--- src/rtl/uart_pkg.sv ---
`default_nettype none
// ============================================================================
// Module      : uart_pkg
// Description : Shared UART types and constants (transmit FSM states, default
//               baud divisor) used by the transmitter and baud counter.
// Revision    : 1.0 - initial release
// ============================================================================
package uart_pkg;

    // 100 MHz clock / 115200 baud, rounded
    localparam int DEFAULT_CLKS_PER_BIT = 868;

    typedef enum logic [2:0] {
        IDLE   = 3'd0,
        REQ    = 3'd1,
        LOAD   = 3'd2,
        START  = 3'd3,
        DATA   = 3'd4,
        PARITY = 3'd5,
        STOP   = 3'd6
    } uart_state_t;

endpackage : uart_pkg
`default_nettype wire

--- src/rtl/uart_baud_counter.sv ---
`default_nettype none
// ============================================================================
// Module      : uart_baud_counter
// Description : Bit-period counter. Counts 0..CLKS_PER_BIT-1 and wraps; tick is
//               high on the last cycle of each bit period. clear holds it at 0
//               so the first period after clear is a full bit.
// Revision    : 1.0 - initial release
// ============================================================================
module uart_baud_counter
    import uart_pkg::*;
#(
    parameter int CLKS_PER_BIT = DEFAULT_CLKS_PER_BIT
) (
    input  logic                            clk,
    input  logic                            rst,
    input  logic                            clear,
    output logic [$clog2(CLKS_PER_BIT)-1:0] count,
    output logic                            tick
);

    localparam int CNT_W = $clog2(CLKS_PER_BIT);

    assign tick = (count == CNT_W'(CLKS_PER_BIT - 1));

    // Free-running bit counter, wrapping at the end of each bit period
    always_ff @(posedge clk) begin
        if (rst || clear || tick) begin
            count <= '0;
        end else begin
            count <= count + CNT_W'(1);
        end
    end

endmodule : uart_baud_counter
`default_nettype wire

--- src/rtl/uart_tx.sv ---
`default_nettype none
// ============================================================================
// Module      : uart_tx
// Description : UART transmitter fed from a FIFO with registered read data.
//               Frame: start bit, WORD_SIZE data bits LSB first, optional even
//               parity, one stop bit. All outputs are registered.
// Revision    : 1.0 - initial release
// ============================================================================
module uart_tx
    import uart_pkg::*;
#(
    parameter int WORD_SIZE    = 8,                    // legal 5..8
    parameter int CLKS_PER_BIT = DEFAULT_CLKS_PER_BIT, // minimum 2
    parameter int PARITY_EN    = 0
) (
    input  logic                 clk_in,
    input  logic                 rst_in,
    input  logic                 txEn_in,
    input  logic                 fifoOutReady_in,
    input  logic [WORD_SIZE-1:0] fifoData_in,
    output logic                 fifoReadEn_out,
    output logic                 tx_out,
    output logic                 busy_out,
    output logic                 done_out
);

    localparam int CNT_W = $clog2(CLKS_PER_BIT);
    localparam int IDX_W = $clog2(WORD_SIZE);

    uart_state_t          state;
    logic [WORD_SIZE-1:0] shift_reg;
    logic                 parity_bit;
    logic [IDX_W-1:0]     bit_idx;
    logic [CNT_W-1:0]     baud_count;
    logic                 baud_tick;
    logic                 baud_clear;

    // The counter is held at zero until the line leaves idle; after that every
    // state change coincides with a tick, so each timed state starts at zero.
    assign baud_clear = (state == IDLE) || (state == REQ) || (state == LOAD);

    uart_baud_counter #(
        .CLKS_PER_BIT (CLKS_PER_BIT)
    ) u_baud (
        .clk   (clk_in),
        .rst   (rst_in),
        .clear (baud_clear),
        .count (baud_count),
        .tick  (baud_tick)
    );

    // Frame sequencer; line and handshake outputs are registered here
    always_ff @(posedge clk_in) begin
        if (rst_in) begin
            state          <= IDLE;
            tx_out         <= 1'b1;
            fifoReadEn_out <= 1'b0;
            busy_out       <= 1'b0;
            done_out       <= 1'b0;
            bit_idx        <= '0;
            parity_bit     <= 1'b0;
        end else begin
            fifoReadEn_out <= 1'b0;
            done_out       <= 1'b0;
            case (state)
                IDLE: begin
                    tx_out <= 1'b1;
                    if (txEn_in && fifoOutReady_in) begin
                        state          <= REQ;
                        fifoReadEn_out <= 1'b1;
                        busy_out       <= 1'b1;
                    end
                end
                REQ: begin
                    // FIFO data appears on the following cycle
                    state <= LOAD;
                end
                LOAD: begin
                    shift_reg  <= fifoData_in;
                    parity_bit <= ^fifoData_in;
                    tx_out     <= 1'b0;
                    state      <= START;
                end
                START: begin
                    if (baud_tick) begin
                        tx_out    <= shift_reg[0];
                        shift_reg <= {1'b0, shift_reg[WORD_SIZE-1:1]};
                        bit_idx   <= '0;
                        state     <= DATA;
                    end
                end
                DATA: begin
                    if (baud_tick) begin
                        if (bit_idx == IDX_W'(WORD_SIZE - 1)) begin
                            bit_idx <= '0;
                            if (PARITY_EN != 0) begin
                                tx_out <= parity_bit;
                                state  <= PARITY;
                            end else begin
                                tx_out <= 1'b1;
                                state  <= STOP;
                            end
                        end else begin
                            bit_idx   <= bit_idx + IDX_W'(1);
                            tx_out    <= shift_reg[0];
                            shift_reg <= {1'b0, shift_reg[WORD_SIZE-1:1]};
                        end
                    end
                end
                PARITY: begin
                    if (baud_tick) begin
                        tx_out <= 1'b1;
                        state  <= STOP;
                    end
                end
                STOP: begin
                    // Registered pulse lands on the final stop-bit cycle
                    if (baud_count == CNT_W'(CLKS_PER_BIT - 2)) begin
                        done_out <= 1'b1;
                    end
                    if (baud_tick) begin
                        busy_out <= 1'b0;
                        state    <= IDLE;
                    end
                end
                default: begin
                    tx_out   <= 1'b1;
                    busy_out <= 1'b0;
                    state    <= IDLE;
                end
            endcase
        end
    end

endmodule : uart_tx
`default_nettype wire

--- config.mk ---
export PLATFORM = ihp-sg13g2
export DESIGN_NAME = uart_tx
export DESIGN_NICKNAME = d
export VERILOG_FILES = /design/src/rtl/uart_pkg.sv /design/src/rtl/uart_baud_counter.sv /design/src/rtl/uart_tx.sv
export SDC_FILE = /design/constraint.sdc
export NUM_CORES = 1
export LEC_CHECK = 0
export ABC_CLOCK_PERIOD_IN_PS = 1200
export BUFFER_PORTS_ARGS = -buffer_cell sg13g2_buf_2
export CAP_MARGIN = 15
export CORE_MARGIN = 17
export CORE_UTILIZATION = 53
export DETAILED_ROUTE_END_ITERATION = 8
export MAX_ROUTING_LAYER = Metal4
export PLACE_DENSITY = 0.88
export SETUP_SLACK_MARGIN = 0.2
export SYNTH_ARGS = -nofsm -noshare
export SYNTH_HDL_FRONTEND = slang
export SYNTH_SLANG_ARGS = --single-unit
--- constraint.sdc ---
create_clock -name clk_in -period 1.2 [get_ports clk_in]
set_clock_uncertainty 0.1 [all_clocks]
set_input_delay 0.12 -clock clk_in [delete_from_list [all_inputs] [get_ports clk_in]]
set_output_delay 0.12 -clock clk_in [all_outputs]
set_load 0.01 [all_outputs]
==> results.md, run 1 <==
* Io pins at 16
* Overflow after GRT at 0
* YS warnings at 1
* DRT Metal2 WL at ~2600 um
* GPL Wtd Cong at about 0.60
* Yosys cell types at 32
* Total routed wirelength at roughly 5300 um
* R2r startpoint: u_baud.count[5]
* Worst R2R End: state[1]
* Final setup viols at 1
* Routed wl Metal3 at 2170 um
* Worst Hold End: fifoReadEn_out
* Worst slack on hold paths at 0.0172 ns
* Post-Place Worst Slack at 0.00440 ns
* Synth area leader: dfrbpq_1
* P&R area growth vs syn at 27.8%
* Max reg flops at 10
* Max Slew Vio Count at 0
* Layout fillers at 231
* Metal4 routed wirelength at 530 um
* Initial antenna violation count at 0
* CP endpoint kind: flop
* Register area share after synthesis at roughly half
* Total track usage at 8.98%
* Post-synth top area share at 48.8%
* Arrival time worst endpoint at 1.16 ns
* Die width at approximately 110 um
* Multi-input combinational cell area at 1300 um2
* Largest net degree at the start of global routing at 9
* Avg WL per Cell at 20.7 um
* CTS buffer count at 5
* Register-to-register setup slack at -0.006 ns
* DR vias/cell at 5.78
* Cells after synthesis at 175
* Final worst-path setup slack at -0.00595 ns
* Hold Vio Cnt, Final at 0
* P_int at 0.00163 W
* Worst Path Required at roughly 1.2 ns
* DR DRC count at 0
* Initial core utilization at 57.0%
* Worst hold path type: in -> reg
* Max_cap viols at 0
* DRT Pass-1 Iters at 4
* Die height at 107 um
* Mapped Area at 2810 um2
* Max FO, Critical Path at 3
* RSZ-0062 raised after global routing: true
* Critical path class: reg -> reg
* Routed vias at 1,492
* FP Rows at 18
* DRT iter0 DRCs at 95
* CTS clk-pin slew, worst paths at around 0.050 ns
* Tmin final at about 1.2 ns
* Final core occ at 72.8%
* Hold Path Origin: txEn_in
* Register area at roughly 1400 um2
* Seq pwr share at 72.4%
* Root buf cell: buf_4
* Fin nets at about 270
* H-tree depth at 2
* Yosys reg bits at 28
* Top post-synthesis cells by area: dfrbpq_1 49%, o21ai_1 4.8%, a22oi_1 4.2%
* Logic gate share of total power at 8.7%
* Post-Route Setup TNS at -0.00595 ns
* Top achievable clock speed at 0.829 GHz
* Dpl hpwl at about 3500 um
* Failing checks: negative setup slack
* Antenna diodes at 0
* Critical Path Source Type: flop
* Outcome: complete, but fails checks
* Sw power at 0.000315 W
* Post-DRT Antenna Nets at 0
* Slew of the pin with the lowest slew margin at 0.170 ns
* Pleak at 104 nW
* First-pass GRT wire length at 8160 um
* R2R cell count at 6
* Skew-Pair Late Insertion Delay at 0.19 ns
* Final period utilization at 100%
* Final Instance Area at 3590 um2
* Vias in the first global route at 1,463
* Switching Share at about 16%
* Clk pwr share at 19.0%
* Worst Setup SP: u_baud.count[5]
* VDD IR max at ~6.2 mV
* N_taps at 0
* CTS sink cnt at 28
* Clk buf depth at 2
* Port bufs at 15
* Worst hold stages at 3
* Power per cell area at 542 nW/um2
* Share of cells above drive strength 1 at 25.2%
* Die area at 11,400 um2
* Placed Area at 3230 um2
* Core area at 4930 um2
* Avg Cell Area, Syn at 16.0 um2
* CTS tree: done
* Rel. slew slack at between 90% and 100%
* Max-fanout violation count at 0
-- metal layers --
metal,global-route usage [%],part of all wire (%),vias up
Metal1,-,-,771
Metal2,17.0,50,626
Metal3,9.55,41,95
Metal4,0.257,9.9,0
Metal5,-,0,-
-- through the flow --
stage                     total power, W  cells
final                            0.00195    258
after floorplan                  0.00152    202
after detailed placement         0.00157    230
after CTS                        0.00195    251
after global routing             0.00202    258
after global placement           0.00156    230
-- critical path, stage by stage, from the launching register on --
cell,delay [ns]
dfrbpq_2,0.19
nor2b_2,0.11
nand4_1,0.16
buf_2,0.13
o21ai_1,0.12
and2_1,0.14
a221oi_1,0.11
-- how the worst max path moves through the flow --
| stage | end | slack [ns] | depth (start not counted) |
|---|---|---|---|
| 3_3_place_gp | bit_idx[1] | 0.007 | 6 |
| 3_5_place_dp | shift_reg[5] | 0.004 | 6 |
| 5_1_grt | tx_out | -0.07 | 7 |
| 2_1_floorplan | shift_reg[5] | -0.007 | 9 |
| 4_1_cts | shift_reg[5] | 0.06 | 6 |
| 6_report | state[1] | -0.006 | 6 |
-- cells by family after synthesis --
kind of cell    synth area share, %
buf+inv                        6.85
flops                          48.8
simple gates                   24.7
compound gates                 14.1
mux                           0.646
xor+xnor                       4.65
other cells                   0.258
-- final cells by class --
type	count	area share [%]
clock buffers	8	2.63
inverters	12	1.87
repair buffers	58	15.0
tie cells	28	5.66
flip-flops and latches	28	38.7
multi-input cells	124	36.2
-- layout by cell type, fill, tap and decap left out, types with 3 or more instances in the layout --
cell type,synthesis,final
xnor2_1,4,4
nor3_1,8,8
nand2b_1,8,8
buf_1,3,29
buf_8,1,3
nand3_1,6,6
nor2b_2,2,3
or2_1,3,3
buf_2,1,27
dfrbpq_2,0,9
nor2_1,13,4
dfrbpq_1,28,19
tiehi,1,28
a22oi_1,11,11
a21oi_1,8,7
buf_4,5,5
a21o_1,3,3
nand2_1,11,9
nor2_2,1,10
xor2_1,5,5
nand4_1,5,5
o21ai_1,15,15
and2_1,5,5
inv_1,12,11
nor4_1,5,4
-- synth_stat cells --
master    number
a21o_1         3
a21oi_1        8
a21oi_2        1
a221oi_1       1
a22oi_1       11
and2_1         5
and3_1         3
and4_1         2
buf_1          3
buf_2          1
buf_4          5
buf_8          1
dfrbpq_1      28
inv_1         12
mux2_1         1
nand2_1       11
nand2b_1       8
nand3_1        6
nand3b_1       1
nand4_1        5
nor2_1        13
nor2_2         1
nor2b_1        1
nor2b_2        2
nor3_1         8
nor4_1         5
o21ai_1       15
or2_1          3
or3_1          1
tiehi          1
xnor2_1        4
xor2_1         5
-- timing repair --
| item | 4_1_cts | 5_1_grt |
|---|---|---|
| hold endpoints to repair | 2 | 0 |
| pin swaps | 19 | 10 |
| hold buffers | 2 | 0 |
| resized for setup | 17 | 12 |
| endpoints found under the setup margin | 24 | 26 |
| setup buffers | 11 | 7 |
-- power by group through the flow --
| stage | Sequential [W] | Combinational (W) | Clock, W |
|---|---|---|---|
| after global routing | 0.00141 | 0.000187 | 0.000421 |
| after CTS | 0.00141 | 0.000162 | 0.000382 |
| after global placement | 0.00142 | 0.000140 | 0 |
| after floorplan | 0.00141 | 0.000114 | 0 |
| after detailed placement | 0.00142 | 0.000149 | 0 |
| final | 0.00141 | 0.000169 | 0.000369 |
(Power assumes the default switching activity.)
==> run 2: changes to the inputs <==
--- a/config.mk
+++ b/config.mk
@@ -5,7 +5,7 @@
 export SDC_FILE = /design/constraint.sdc
 export NUM_CORES = 1
 export LEC_CHECK = 0
-export ABC_CLOCK_PERIOD_IN_PS = 1200
+export ABC_CLOCK_PERIOD_IN_PS = 1080
 export BUFFER_PORTS_ARGS = -buffer_cell sg13g2_buf_2
 export CAP_MARGIN = 15
 export CORE_MARGIN = 17
==> constraint.sdc (replaced) <==
create_clock -name clk_in -period 1.08 [get_ports clk_in]
set_clock_uncertainty 0.1 [all_clocks]
set_input_delay 0.108 -clock clk_in [delete_from_list [all_inputs] [get_ports clk_in]]
set_output_delay 0.108 -clock clk_in [all_outputs]
set_load 0.01 [all_outputs]
==> results.md, run 2 (synthesized netlist as in run 1, its figures left out) <==
* Max FO, Critical Path at 3 (unchanged)
* Max Slew Vio Count at 0 (unchanged)
* Worst Path Required at 1.06 ns (-0.10 ns)
* CTS buffer count at 5 (unchanged)
* Worst hold path type: in -> reg
* Largest net degree at the start of global routing at 9 (unchanged)
* Pleak at 100 nW (-3.8%)
* DRT Pass-1 Iters at 4 (unchanged)
* Register-to-register setup slack at -0.07 ns (-0.07 ns)
* Total track usage at 9.24% (+0.26 points)
* FP Rows at 18 (unchanged)
* Max-fanout violation count at 0 (unchanged)
* Overflow after GRT at 0 (unchanged)
* Root buf cell: buf_4
* Final worst-path setup slack at -0.0720 ns (-0.0661 ns)
* Vias in the first global route at 1,525 (+4.2%)
* Grt Metal3 use at 10.0% (+0.46 points)
* Avg WL per Cell at 19.2 um (-7.3%)
* Arrival time worst endpoint at 1.14 ns (-0.02 ns)
* Initial core utilization at 57.0% (unchanged)
* Die height at 107 um (unchanged)
* Max_cap viols at 0 (unchanged)
* DRT iter0 DRCs at 115 (+21%)
* Worst R2R End: tx_out
* CTS clk-pin slew, worst paths at 0.05 ns (about the same)
* Worst Hold End: shift_reg[7]
* Final period utilization at 107% (+6.2 points)
* Port bufs at 15 (unchanged)
* Rel. slew slack at 92.4% (-0.80 points)
* First-pass GRT wire length at 8370 um (+2.5%)
* Critical path class: reg -> reg
* Slew of the pin with the lowest slew margin at 0.190 ns (+0.0202 ns)
* Register area at 1380 um2 (-0.65%)
* N_taps at 0 (unchanged)
* Die width at 107 um (unchanged)
* GPL Wtd Cong at 0.596 (-0.83%)
* Io pins at 16 (unchanged)
* Tot Pwr at 0.00218 W (+12%)
* Die area at 11,400 um2 (unchanged)
* Outcome: complete, but fails checks
* Final setup viols at 21 (+20)
* Skew-Pair Late Insertion Delay at 0.20 ns (about the same)
* CTS tree: done
* Power per cell area at 585 nW/um2 (+7.8%)
* R2R cell count at 6 (unchanged)
* Tmin final at 1.15 ns (-0.0539 ns)
* CP endpoint kind: flop
* GR Layer Usage Metal2 at 17.5% (+0.51 points)
* Post-Route Setup TNS at -0.981 ns (-0.975 ns)
* VDD IR max at 5.37 mV (-13%)
* Share of cells above drive strength 1 at 24.9% (-0.29 points)
* Initial antenna violation count at 0 (unchanged)
* Non-filler cells, final at 269 (+4.3%)
* Routed vias at 1,510 (+1.2%)
* Total routed wirelength at 5170 um (-3.3%)
* CTS sink cnt at 28 (unchanged)
* Clk buf depth at 2 (unchanged)
* Hold Path Origin: fifoData_in[7]
* H-tree depth at 2 (unchanged)
* Worst hold stages at 3 (unchanged)
* Fin nets at 280 (+4.1%)
* Dpl cells at 252 (+9.6%)
* Post-Place Worst Slack at -0.0928 ns (-0.0972 ns)
* DR DRC count at 0 (unchanged)
* Metal4 Use GR at 0% (-0.26 points)
* DR vias/cell at 5.61 (-2.9%)
* Antenna diodes at 0 (unchanged)
* Top achievable clock speed at 0.868 GHz (+4.7%)
* Post-DRT Antenna Nets at 0 (unchanged)
* Dpl hpwl at 3760 um (+6.4%)
* Worst slack on hold paths at 0.0367 ns (+0.0195 ns)
* P&R area growth vs syn at 33.0%
* Critical Path Source Type: flop
* Failing checks: negative setup slack
* Commonest non-fill, non-tap cell in the layout: buf_1
* Hold Vio Cnt, Final at 0 (unchanged)
* Most used routing layer: Metal2
* RSZ-0062 raised after global routing: true
* Core area at 4930 um2 (unchanged)
* Layout fillers at 213 (-7.8%)
* Max reg flops at 10 (unchanged)
* R2r startpoint: u_baud.count[6]
* Multi-input combinational cell area at 1310 um2 (+0.70%)
* Most frequent cells in the layout: 33 x buf_1, 29 x buf_2, 28 x tiehi, 24 x dfrbpq_1, 15 x o21ai_1
[run 2: cell types whose count changed in the layout (fill, tap and decap cells not counted), moves of 2 or more]
cell / delta
buf_1: +4
dfrbpq_1: +5
buf_8: +3
buf_4: +2
buf_2: +2
dfrbpq_2: -5
[run 2: worst max path at each step]
stage | startpoint | endpoint | cells after the start
final | u_baud.count[6] | tx_out | 6
after global routing | u_baud.count[6] | state[1] | 6
after CTS | u_baud.count[6] | tx_out | 6
after global placement | u_baud.count[8] | tx_out | 6
after floorplan | state[0] | shift_reg[5] | 9
after detailed placement | u_baud.count[3] | u_baud.count[9] | 6
[run 2: report_power, final]
part	internal [W]	switching (W)	total, W
clock network	0.000202	0.000210	0.000413
logic	0.000101	0.000107	0.000209
registers	0.00152	0.0000379	0.00156
total	0.00183	0.000356	0.00218
[run 2: metrics by stage]
stage,utilization [%],area [um2]
2_1_floorplan,-,3050
4_1_cts,74.0,3650
6_report,75.8,3740
5_1_grt,75.8,3740
3_3_place_gp,69.4,3420
3_5_place_dp,69.4,3420
[run 2: worst max-delay path: stages (launching register included)]
cell and delay, ns:
dfrbpq_1 0.19, and2_1 0.10, nand4_1 0.16, buf_1 0.14, nor4_1 0.15, a22oi_1 0.09
and3_1 0.11
[run 2: layout make-up]
type                            instances  area share (%)
Sequential cell                        28            36.9
Multi-Input combinational cell        124            35.0
Timing Repair Buffer                   69            18.3
Tie cell                               28            5.44
Clock buffer                            8            2.53
Inverter                               12            1.80
[run 2: repair_timing]
| item | 4_1_cts | 5_1_grt |
|---|---|---|
| setup buffers | 5 | 2 |
| gates resized for setup | 12 | 13 |
| hold buffers | 2 | 0 |
| gates cloned | 0 | 0 |
| endpoints found under the hold margin | 4 | 0 |
| endpoints found under the setup margin | 27 | 27 |
| pin swaps | 21 | 7 |
[run 2: routing by layer]
layer	wire, um	vias up
Metal5	0	-
Metal4	261	0
Metal3	2050	43
Metal2	2850	676
Metal1	-	791
==> run 3: changes to the inputs <==
--- a/config.mk
+++ b/config.mk
@@ -8,7 +8,6 @@
 export ABC_CLOCK_PERIOD_IN_PS = 1080
 export BUFFER_PORTS_ARGS = -buffer_cell sg13g2_buf_2
 export CAP_MARGIN = 15
-export CORE_MARGIN = 17
 export CORE_UTILIZATION = 53
 export DETAILED_ROUTE_END_ITERATION = 8
 export MAX_ROUTING_LAYER = Metal4
==> constraint.sdc (replaced) <==
create_clock -name clk_in -period 1.08 [get_ports clk_in]
set_clock_uncertainty 0.1 [all_clocks]
set_input_delay 0 -clock clk_in [delete_from_list [all_inputs] [get_ports clk_in]]
set_output_delay 0 -clock clk_in [all_outputs]
set_load 0.01 [all_outputs]
==> results.md, run 3 (synthesized netlist as in run 1, its figures left out) <==
* Final Instance Area at 3840 um2 (+2.8%)
* Hold Vio Cnt, Final at 0 (unchanged)
* Power per cell area at 571 nW/um2 (-2.3%)
* Slew of the pin with the lowest slew margin at 0.222 ns (+0.0319 ns)
* CTS buffer count at 5 (unchanged)
* Clk buf depth at 2 (unchanged)
* Initial core utilization at 57.0% (unchanged)
* Max reg flops at 10 (unchanged)
* CP endpoint kind: flop
* Critical path class: reg -> reg
* Initial antenna violation count at 0 (unchanged)
* Dpl hpwl at 3900 um (+3.8%)
* CTS sink cnt at 28 (unchanged)
* DRT Pass-1 Iters at 4 (unchanged)
* Pleak at 91.0 nW (-9.0%)
* Share of cells above drive strength 1 at 20.8% (-4.1 points)
* Critical Path Source Type: flop
* Die area at 11,600 um2 (+1.9%)
* Skew-Pair Late Insertion Delay at 0.20 ns (about the same)
* Max-fanout violation count at 0 (unchanged)
* Worst Path Required at 1.02 ns (-0.04 ns)
* Non-filler cells, final at 284 (+5.6%)
* Max FO, Critical Path at 4 (+1)
* Final period utilization at 118% (+11 points)
* Post-DRT Antenna Nets at 0 (unchanged)
* Port bufs at 15 (unchanged)
* Top achievable clock speed at 0.787 GHz (-9.3%)
* CTS tree: done
* Dpl cells at 252 (unchanged)
* Total routed wirelength at 5980 um (+16%)
* Commonest non-fill, non-tap cell in the layout: buf_1
* Core area at 4930 um2 (unchanged)
* Tmin final at 1.27 ns (+0.118 ns)
* P&R area growth vs syn at 36.8%
* Die height at 108 um (+0.94%)
* Root buf cell: buf_4
* Critical Path Max Stage Delay at 0.19 ns (about the same)
* Worst hold path type: in -> reg
* H-tree depth at 2 (unchanged)
* Layout fillers at 215 (+0.94%)
* Fin nets at 295 (+5.4%)
* Outcome: complete, but fails checks
* RSZ-0062 raised after global routing: true
* Rel. slew slack at 91.2% (-1.3 points)
* Final setup viols at 23 (+9.5%)
* Overflow after GRT at 0 (unchanged)
* Max Slew Vio Count at 0 (unchanged)
* Total track usage at 10.0% (+0.80 points)
* N_taps at 0 (unchanged)
* FP Rows at 18 (unchanged)
* DR DRC count at 0 (unchanged)
* Largest net degree at the start of global routing at 9 (unchanged)
* Most frequent cells in the layout: 46 x buf_1, 28 x tiehi, 27 x buf_2, 25 x dfrbpq_1, 15 x o21ai_1
* Avg WL per Cell at 21.1 um (+9.7%)
* Arrival time worst endpoint at 1.21 ns (+0.07 ns)
* DRT iter0 DRCs at 130 (+13%)
* GPL Wtd Cong at 0.582 (-2.4%)
* Antenna diodes at 0 (unchanged)
* Die width at 108 um (+0.94%)
* Placed Area at 3420 um2 (about the same)
* Max_cap viols at 0 (unchanged)
* VDD IR max at 8.52 mV (+59%)
* CTS clk-pin slew, worst paths at 0.05 ns (about the same)
* Vias in the first global route at 1,549 (+1.6%)
* Cells along the critical path: nor2b_2 -> nand4_1 -> nor2_2 -> buf_2 -> nand3_1 -> a221oi_1
* Routed vias at 1,598 (+5.8%)
* CP max-delay cell: dfrbpq_2
* DR vias/cell at 5.63 (+0.24%)
* Io pins at 16 (unchanged)
* Final worst-path setup slack at -0.190 ns (-0.118 ns)
* Failing checks: negative setup slack
* First-pass GRT wire length at 9110 um (+8.9%)
## run 3: cell count changes in the layout (fill, tap and decap cells not counted), sizes merged
cell         before  now
dlygate4sd3       2   10
buf              75   82
## run 3: power by group
part           internal [W]  switching, W
clock network      0.000203      0.000223
logic              0.000101      0.000108
registers           0.00152     0.0000370
total               0.00183      0.000368
## run 3: path summary, 6_finish.rpt
| kind | start | endpoint | slack (ns) | cells after the start |
|---|---|---|---|---|
| max | u_baud.count[8] | state[1] | -0.19 | 6 |
| max reg2reg | u_baud.count[8] | state[1] | -0.19 | 6 |
| min reg2reg | busy_out | busy_out | 0.19 | 2 |
| min | rst_in | state[0] | 0.03 | 3 |
## run 3: critical path: cells and delay by family, from the launching register on
family / cells / cell delay [ns]
simple gates: 4 / 0.53
flops: 1 / 0.19
compound gates: 1 / 0.17
buf+inv: 1 / 0.12
## run 3: cell type report
type / count / area (um2) / area share [%]
Clock buffer: 8 / 94.3 / 2.46
Inverter: 12 / 65.3 / 1.70
Multi-Input combinational cell: 124 / 1310 / 34.2
Sequential cell: 28 / 1380 / 35.9
Tie cell: 28 / 203 / 5.29
Timing Repair Buffer: 84 / 787 / 20.5
## run 3: stage by stage
| stage | TNS, ns | power [W] | setup slack, ns | util, % | hold slack [ns] |
|---|---|---|---|---|---|
| 5_1_grt | -5.40 | 0.00227 | -0.306 | 77.9 | 0.0319 |
| 3_3_place_gp | -0.761 | 0.00174 | -0.0873 | 69.4 | 0.0804 |
| 3_5_place_dp | -0.995 | 0.00175 | -0.141 | 69.4 | 0.0795 |
| 2_1_floorplan | -1.34 | 0.00169 | -0.127 | - | 0.0139 |
| 6_report | -2.63 | 0.00219 | -0.190 | 77.9 | 0.0305 |
| 4_1_cts | -1.03 | 0.00220 | -0.127 | 76.9 | 0.00120 |
## run 3: per-layer routing
layer / routed length [um] / GRT usage [%] / up-vias
Metal2: 3180 / 19.1 / 698
Metal3: 2320 / 10.1 / 80
Metal1: - / - / 820
Metal4: 488 / 0.847 / 0
Metal5: 0 / - / -
## run 3: timing repair
action                                  in CTS  in global routing
setup buffers                               10                  4
hold buffers                                10                  0
pin swaps                                   20                 10
endpoints found under the setup margin      26                 27
gates resized for setup                     10                  6
hold endpoints to repair                    15                  0
